===== src/rtl/mp_add_sched.sv =====
// mp_add_sched: two-requester, round-robin scheduled multi-precision adder.
// Operands are W = 12*WORDS bits wide. One shared 12-bit tree adder processes
// one chunk per cycle, least significant chunk first.
// Optional feature: define MP_ADD_SCHED_SUBTRACT_EN to honour reqN_sub
// (a + ~b + 1). Without it the sub inputs are ignored and the block only adds.

// 12-bit parallel-prefix (Kogge-Stone style) adder with carry in/out.
module tree_12_adder (
  input  logic [11:0] a,
  input  logic [11:0] b,
  input  logic        cin,
  output logic [11:0] sum,
  output logic        cout
);

  logic [11:0] p0;
  logic [11:0] g_tree;

  assign p0 = a ^ b;

  // Prefix tree: g_tree[i] is the carry out of bit i, cin folded into bit 0.
  always_comb begin
    logic [11:0] g;
    logic [11:0] p;
    logic [11:0] g_nxt;
    logic [11:0] p_nxt;
    g    = a & b;
    p    = p0;
    g[0] = g[0] | (p0[0] & cin);
    for (int d = 1; d < 12; d = d * 2) begin
      g_nxt = g;
      p_nxt = p;
      for (int i = d; i < 12; i++) begin
        g_nxt[i] = g[i] | (p[i] & g[i-d]);
        p_nxt[i] = p[i] & p[i-d];
      end
      g = g_nxt;
      p = p_nxt;
    end
    g_tree = g;
  end

  assign sum  = p0 ^ {g_tree[10:0], cin};
  assign cout = g_tree[11];

endmodule

module mp_add_sched #(
  parameter int WORDS = 4
) (
  input  logic                  clk,
  input  logic                  rst_n,
  input  logic                  req0_valid,
  output logic                  req0_ready,
  input  logic [12*WORDS-1:0]   req0_a,
  input  logic [12*WORDS-1:0]   req0_b,
  input  logic                  req0_sub,
  input  logic                  req1_valid,
  output logic                  req1_ready,
  input  logic [12*WORDS-1:0]   req1_a,
  input  logic [12*WORDS-1:0]   req1_b,
  input  logic                  req1_sub,
  output logic                  res_valid,
  input  logic                  res_ready,
  output logic [12*WORDS-1:0]   res_sum,
  output logic                  res_cout,
  output logic                  res_id,
  output logic                  busy
);

  localparam int W  = 12 * WORDS;
  localparam int CW = (WORDS > 1) ? $clog2(WORDS) : 1;

  typedef enum logic [1:0] {
    IDLE = 2'd0,
    RUN  = 2'd1,
    DONE = 2'd2
  } state_t;

  state_t          state_reg, state_next;

  logic [W-1:0]    a_reg, b_reg, sum_reg;
  logic            sub_reg, id_reg, carry_reg, cout_reg;
  logic            last_grant_reg;   // 1: requester 1 was granted last
  logic [CW-1:0]   cnt_reg;

  logic            grant0, grant1, accept, sel_id, sel_sub, last_chunk;
  logic [W-1:0]    sel_a, sel_b;
  logic [11:0]     a_chunk, b_chunk, add_sum;
  logic            add_cout;

  // Round-robin: a lone requester wins; on a tie the one not granted last wins.
  assign grant0 = req0_valid && (!req1_valid || last_grant_reg);
  assign grant1 = req1_valid && (!req0_valid || !last_grant_reg);

  // Readys are only ever high in IDLE, so either one high is a handshake.
  assign accept = req0_ready | req1_ready;
  assign sel_id = req1_ready;
  assign sel_a  = sel_id ? req1_a : req0_a;
  assign sel_b  = sel_id ? req1_b : req0_b;

`ifdef MP_ADD_SCHED_SUBTRACT_EN
  assign sel_sub = sel_id ? req1_sub : req0_sub;
`else
  logic unused_sub;
  assign sel_sub    = 1'b0;
  assign unused_sub = req0_sub ^ req1_sub;
`endif

  assign last_chunk = (cnt_reg == CW'(WORDS - 1));
  assign a_chunk    = a_reg[12*cnt_reg +: 12];
  assign b_chunk    = b_reg[12*cnt_reg +: 12] ^ {12{sub_reg}};

  tree_12_adder u_adder (
    .a    (a_chunk),
    .b    (b_chunk),
    .cin  (carry_reg),
    .sum  (add_sum),
    .cout (add_cout)
  );

  // State register.
  always_ff @(posedge clk or negedge rst_n) begin
    if (!rst_n) state_reg <= IDLE;
    else        state_reg <= state_next;
  end

  // Next-state and request handshake outputs; readys forced low during reset.
  always_comb begin
    state_next = state_reg;
    req0_ready = 1'b0;
    req1_ready = 1'b0;
    case (state_reg)
      IDLE: begin
        req0_ready = grant0 && rst_n;
        req1_ready = grant1 && rst_n;
        if ((grant0 || grant1) && rst_n) state_next = RUN;
      end
      RUN: begin
        if (last_chunk) state_next = DONE;
      end
      DONE: begin
        if (res_ready) state_next = IDLE;
      end
      default: state_next = IDLE;
    endcase
  end

  // Operand capture on accept, then one chunk per RUN cycle.
  always_ff @(posedge clk or negedge rst_n) begin
    if (!rst_n) begin
      a_reg          <= '0;
      b_reg          <= '0;
      sum_reg        <= '0;
      sub_reg        <= 1'b0;
      id_reg         <= 1'b0;
      carry_reg      <= 1'b0;
      cout_reg       <= 1'b0;
      last_grant_reg <= 1'b1;
      cnt_reg        <= '0;
    end else if (accept) begin
      a_reg          <= sel_a;
      b_reg          <= sel_b;
      sub_reg        <= sel_sub;
      id_reg         <= sel_id;
      last_grant_reg <= sel_id;
      carry_reg      <= sel_sub;  // chunk 0 carry in is the effective sub bit
      cnt_reg        <= '0;
    end else if (state_reg == RUN) begin
      sum_reg[12*cnt_reg +: 12] <= add_sum;
      cnt_reg                   <= cnt_reg + 1'b1;
      if (last_chunk) cout_reg  <= add_cout;   // top carry only reaches res_cout
      else            carry_reg <= add_cout;
    end
  end

  assign res_valid = (state_reg == DONE);
  assign busy      = (state_reg != IDLE);
  assign res_sum   = sum_reg;
  assign res_cout  = cout_reg;
  assign res_id    = id_reg;

endmodule


===== config.mk =====
export PLATFORM = asap7
export DESIGN_NAME = mp_add_sched
export DESIGN_NICKNAME = d
export VERILOG_FILES = /design/src/rtl/mp_add_sched.sv
export SDC_FILE = /design/constraint.sdc
export NUM_CORES = 1
export LEC_CHECK = 0
export ABC_AREA = 1
export ABC_CLOCK_PERIOD_IN_PS = 499
export BUFFER_PORTS_ARGS = -buffer_cell BUFx4_ASAP7_75t_R
export CAP_MARGIN = 10
export CORE_MARGIN = 1
export CORE_UTILIZATION = 34
export CORNER = TC
export DETAILED_ROUTE_END_ITERATION = 16
export PLACE_DENSITY_LB_ADDON = 0.3
export SLEW_MARGIN = 20
export SYNTH_ARGS = -nofsm -noshare
export SYNTH_HDL_FRONTEND = slang
export SYNTH_SLANG_ARGS = --single-unit

===== constraint.sdc =====
# times in ps, capacitances in fF
create_clock -name clk -period 499 [get_ports clk]
set_clock_uncertainty 20 [all_clocks]
set_input_delay 99.8 -clock clk [delete_from_list [all_inputs] [get_ports clk]]
set_output_delay 99.8 -clock clk [all_outputs]
set_load 0.5 [all_outputs]

==> reports/results.ini, run 1 <==
[run_status]
run_status = complete, no violations

[logic_synthesis]
yosysTopAreaCellShare = 0.426
syn_area_um2 = 135
synth_area_leader_cell = DFFASRHQNx1
seq_area_frac_synth = 0.426
yosysWarningCount = 1
synth_cells = 952
avgSynthCellArea_um2 = 0.142
synthTopCellsByArea = DFFASRHQNx1, NOR2x1, AOI21x1
synth_cell_types = 36
ys_ff_latch = 152

[worst_setup_path]
crit_start = cnt_reg[0]
crit_chain = INVx4, NOR2x2, INVx1, OA22x2, OA211x2, FAx1, FAx1, INVx1, OAI21x1, OAI21x1, AOI21x1, XOR2x2, NAND2x1, OA21x2
worst_path_max_delay_cell = DFFASRHQNx1
required_ps = 546
end_kind = register
slowest_delay_ps = 98
cp_max_fo = 7
r2r_slack_ps = 25
r2r_start = cnt_reg[0]
cp.arrival_ps = 522
worst-setup-path-type = register to register
rr_worst_depth = 14
startpoint_type = register
r2r-end = res_sum[30]

[die]
core.rowCount = 73
die_h_um = 22.0
die_area_um2 = 482
initial_utilization = 0.345
fp.coreArea_um2 = 393
die_width_um = 22.0
pin_count = 253

[timing]
hold_viol_final = 0
tns_ps = 0
worst_pin_slew_ps = 189
fmax_mhz = 2110
post-route-period-util = 0.951
setup_viol = 0
rsz0062_at_grt = false
relSlewSlack = 0.410
finalWorstSetupSlack_ps = 24.6
period_needed_ps = 474
finalMaxSlewViolations = 0

[final_layout]
multi_input_area_um2 = 65.9
seq_area_um2 = 57.6
final_cell_mix = BUFx4, DFFASRHQNx1, TIEHIx1, NOR2x1, INVx1
layout_commonest_cell = BUFx4
n_antenna_cell = 0
fin_nets = 1530
final_cell_count_no_fill = 1488
area_growth_pct = 28.5
drive_gt1_frac = 0.286
fillers = 1988

[worst_hold_path]
hp-class = input port to asynchronous set/reset pin

[clock_network]
insertion_delay_ps = 90
cts_buffers = 17
clk_pin_slew_ps = 15
cts_resized = 0
cts-root-buf = BUFx4
cts_max_level = 4
cts_sinks = 152
cts_setup_buffers = 0
cts_tree = done
cts_buffer_depth = 2

[detailed_routing]
via_count = 10181
routed_wl_mm = 3.58
detail_route.wl_per_cell_um = 2.41
routed_via_density = 6.84
drt_first_pass_iters = 3
drc_errors = 0
ant_nets = 0
drt-initial-drc-count = 225

[place]
post-place-cells = 1454
place_ws_ps = 25.7
hpwl_mm = 2.66
io_buffers = 250
gp_congestion = 0.568

[job]
maxCapViolCount = 0

[grt]
grt_util_all_layers = 0.0921
grt_start_max_net_pins = 146
grt_pass1_vias = 9691
overflow = 0
grt_pass1_wl_mm = 5.46

[power]
p_leak_nw = 124
ir_drop_v = 0.00503
finalPower_mw = 2.88
powerDensity_nw_per_um2 = 16600

[through the flow]
| stage | utilization | hold WS, ps | area, µm² |
|---|---|---|---|
| after CTS | 0.442 | 2.68 | 173 |
| after detailed placement | 0.427 | 37.1 | 168 |
| after global placement | 0.427 | 37.5 | 168 |
| after global routing | 0.443 | 0.665 | 174 |
| after floorplan | - | 34.4 | 142 |
| final | 0.443 | 7.69 | 174 |
[area by class of cell]
| class | count | share of cell area |
|---|---|---|
| Clock buffer | 25 | 0.0286 |
| Tap cell | 146 | 0.0245 |
| Sequential cell | 152 | 0.331 |
| Clock inverter | 7 | 0.00335 |
| Multi-Input combinational cell | 606 | 0.379 |
| Inverter | 124 | 0.0319 |
| Timing Repair Buffer | 276 | 0.163 |
| Tie cell | 152 | 0.0382 |
[Yosys cell counts]
cell,number
DFFASRHQNx1,152
NOR2x1,129
INVx1,122
AOI21x1,80
AO21x1,63
BUFx2,57
OAI22x1,51
NAND2x1,48
AO22x1,47
OR4x1,45
OAI21x1,37
OA21x2,23
AND2x2,20
AOI22x1,16
XOR2x2,9
BUFx6f,7
AND3x1,6
BUFx12f,4
NOR2x2,4
XNOR2x1,4
NAND2x2,3
OR2x2,3
XNOR2x2,3
AO221x1,2
FAx1,2
INVx4,2
MAJx2,2
OA211x2,2
OA22x2,2
AND2x4,1
AND4x1,1
AOI211x1,1
BUFx5,1
NOR3x1,1
OR3x1,1
TIEHIx1,1
[report_power, final]
part	total [mW]	internal [mW]	switching, mW
clock	0.356	0.211	0.144
sequential	0.761	0.651	0.110
combinational	1.76	0.731	1.03
total	2.88	1.59	1.29
[worst max path at each step]
stage                  endpoint  cells after the start  slack, ps
floorplan           res_sum[42]                     15         13
global placement    res_sum[18]                     14         26
detailed placement  res_sum[18]                     14         26
CTS                 res_sum[30]                     14         22
global route        res_sum[30]                     14          6
finish              res_sum[30]                     14         25
[per-layer routing]
layer  vias up  wire length (µm)  global-route usage
M7           -                 1                   0
M1        3814                 -                   -
M4         168               342              0.0352
M6           2                 0                   0
M3         602              1570               0.162
M2        5593              1430               0.217
M5           2               237              0.0435
[cells by family (layout without fill, tap and decap cells)]
group	count (synthesis)	count (layout)	synth area share
simple gates	262	262	0.178
other cells	1	152	0.000323
fa+ha+maj	4	4	0.00495
compound gates	324	324	0.284
xor+xnor	16	16	0.0194
buf+inv	193	432	0.0876
flops	152	152	0.426
[worst max-delay path, delay by kind of cell, from the launching register on]
family                     cells  cell delay (ps)
AOI/OAI and AO/OA              6              146
DFF                            1               98
adders and majority gates      2               64
buffers and inverters          3               53
xor gates and xnor gates       1               42
and+or+nand+nor                2               28
[repair_timing]
item                                    in CTS  in global routing
hold endpoints to repair                     7                  0
hold buffers                                 1                  0
endpoints found under the setup margin       0                  0
No activity file was read; power rests on OpenSTA's default activity.
==> run 2: changes to the inputs <==
Settings changed: CORE_MARGIN 1 to default, CORE_UTILIZATION 34 to 40.
==> reports/results.ini, run 2 (synthesized netlist as in run 1, its figures left out) <==
[die]
pin_count = 253  ; unchanged
die_h_um = 20.4  ; -7.1%
fp.coreArea_um2 = 332  ; -15%
core.rowCount = 67  ; -8.2%
initial_utilization = 0.408  ; +0.0629
die_area_um2 = 416  ; -14%
die_width_um = 20.4  ; -7.1%

[detailed_routing]
drt-initial-drc-count = 175  ; -22%
detail_route.wl_per_cell_um = 2.29  ; -4.8%
routed_via_density = 6.92  ; +1.1%
drt_first_pass_iters = 4  ; +1
top_layer = M5
m4RoutedLength_um = 381  ; +11%
m2Wirelength_mm = 1.21  ; -15%
routed_wl_mm = 3.38  ; -5.6%
ant_nets = 0  ; unchanged
via_count = 10204  ; +0.23%
wl_m3_mm = 1.54  ; -2.1%
drc_errors = 0  ; unchanged

[worst_setup_path]
r2r-end = res_sum[30]
cp.arrival_ps = 519  ; -2 ps
startpoint_type = register
crit_chain = AND2x4, INVx1, OA22x2, OA211x2, FAx1, FAx1, INVx1, OAI21x1, OAI21x1, AOI21x1, XOR2x2, NAND2x1, OA21x2
cp_max_fo = 6  ; -1
worst-setup-path-type = register to register
r2r_slack_ps = 24  ; about the same
slowest_delay_ps = 99  ; about the same
worst_path_max_delay_cell = DFFASRHQNx1
critical-path-top-delay-family = compound AO/OA/AOI/OAI gates
r2r_start = cnt_reg[1]
end_kind = register
required_ps = 543  ; -3 ps
path_buf_inv = 2  ; -1
rr_worst_depth = 13  ; -1

[clock_network]
cts_tree = done
cts-root-buf = BUFx4
insertion_delay_ps = 86  ; -4 ps
clk_pin_slew_ps = 18  ; +2 ps
cts_max_level = 4  ; unchanged
cts_buffers = 17  ; unchanged
ctsHoldBuffers = 1  ; unchanged
cts_setup_buffers = 0  ; unchanged
cts_sinks = 152  ; unchanged
cts_resized = 0  ; unchanged
cts_buffer_depth = 2  ; unchanged

[final_layout]
area_growth_pct = 27.4
drive_gt1_frac = 0.286  ; -0.000532
layout_commonest_cell = BUFx4
fin_nets = 1529  ; -0.065%
n_antenna_cell = 0  ; unchanged
final_cell_mix = BUFx4, DFFASRHQNx1, TIEHIx1, NOR2x1, INVx1

[timing]
period_needed_ps = 475  ; +0.723 ps
post-route-period-util = 0.952  ; +0.00145
setup_viol = 0  ; unchanged
relSlewSlack = 0.288  ; -0.122
worst_pin_slew_ps = 228  ; +39.1 ps
finalMaxSlewViolations = 0  ; unchanged
rsz0062_at_grt = false
tns_ps = 0  ; unchanged
holdWs_ps = 9.51  ; +1.82 ps
finalWorstSetupSlack_ps = 23.8  ; -0.723 ps
fmax_mhz = 2100  ; -0.15%
hold_viol_final = 0  ; unchanged

[job]
maxCapViolCount = 0  ; unchanged

[grt]
grt_pass1_wl_mm = 5.22  ; -4.4%
grt_start_max_net_pins = 84  ; -42%
overflow = 0  ; unchanged
grt_util_all_layers = 0.100  ; +0.00805
grt_pass1_vias = 9744  ; +0.55%

[worst_hold_path]
hp-class = input port to asynchronous set/reset pin

[power]
p_leak_nw = 122  ; -1.8%
powerDensity_nw_per_um2 = 16400  ; -1.2%
ir_drop_v = 0.00485  ; -3.5%

[place]
gp_congestion = 0.559  ; -1.5%
io_buffers = 250  ; unchanged
hpwl_mm = 2.52  ; -5.3%
place_ws_ps = 27.5  ; +1.79 ps

[run_status]
run_status = complete, no violations

[run 2: changes by cell type in the layout (fill, tap and decap cells not counted)]
cell / change
BUFx10: -7
BUFx2: +2
BUFx24: -1
BUFx3: +1
BUFx8: -1
CKINVDCx5p33: +1
INVx3: -1
INVx4: +2
INVx5: +1
INVx6: +2
[run 2: final cells by class]
| type | instances | area, µm² |
|---|---|---|
| repair buffers | 275 | 27.9 |
| flip-flops and latches | 152 | 57.6 |
| fillers | 1776 | 160 |
| inverters | 124 | 5.54 |
| clock buffers | 20 | 3.72 |
| well taps | 134 | 3.91 |
| clock inverters | 12 | 1.34 |
| tie cells | 152 | 6.65 |
| multi-input cells | 606 | 65.9 |
[run 2: worst max path at each step]
stage | from | to | slack [ps] | depth (start not counted)
3_3_place_gp | cnt_reg[1] | res_sum[18] | 34 | 13
2_1_floorplan | cnt_reg[0] | res_sum[42] | 13 | 15
5_1_grt | cnt_reg[1] | res_sum[30] | 5 | 13
3_5_place_dp | cnt_reg[1] | res_sum[30] | 27 | 13
4_1_cts | cnt_reg[1] | res_sum[30] | 24 | 13
6_report | cnt_reg[1] | res_sum[30] | 24 | 13
[run 2: where the power goes]
group	internal, mW	switching (mW)
clock network	0.165	0.154
registers	0.651	0.108
logic	0.729	1.02
[run 2: routing by layer]
metal,track usage,vias to the layer above
M1,-,3812
M2,0.229,5543
M3,0.183,686
M4,0.0367,163
M5,0.0475,0
M6,0,0
M7,0,-
[run 2: metrics by stage]
stage	power [mW]	cell area, µm²	utilization	std cells
2_1_floorplan	2.21	142	-	1103
3_3_place_gp	2.51	167	0.504	1442
3_5_place_dp	2.53	167	0.504	1442
4_1_cts	2.84	172	0.519	1475
5_1_grt	2.95	172	0.519	1475
6_report	2.82	172	0.519	1475
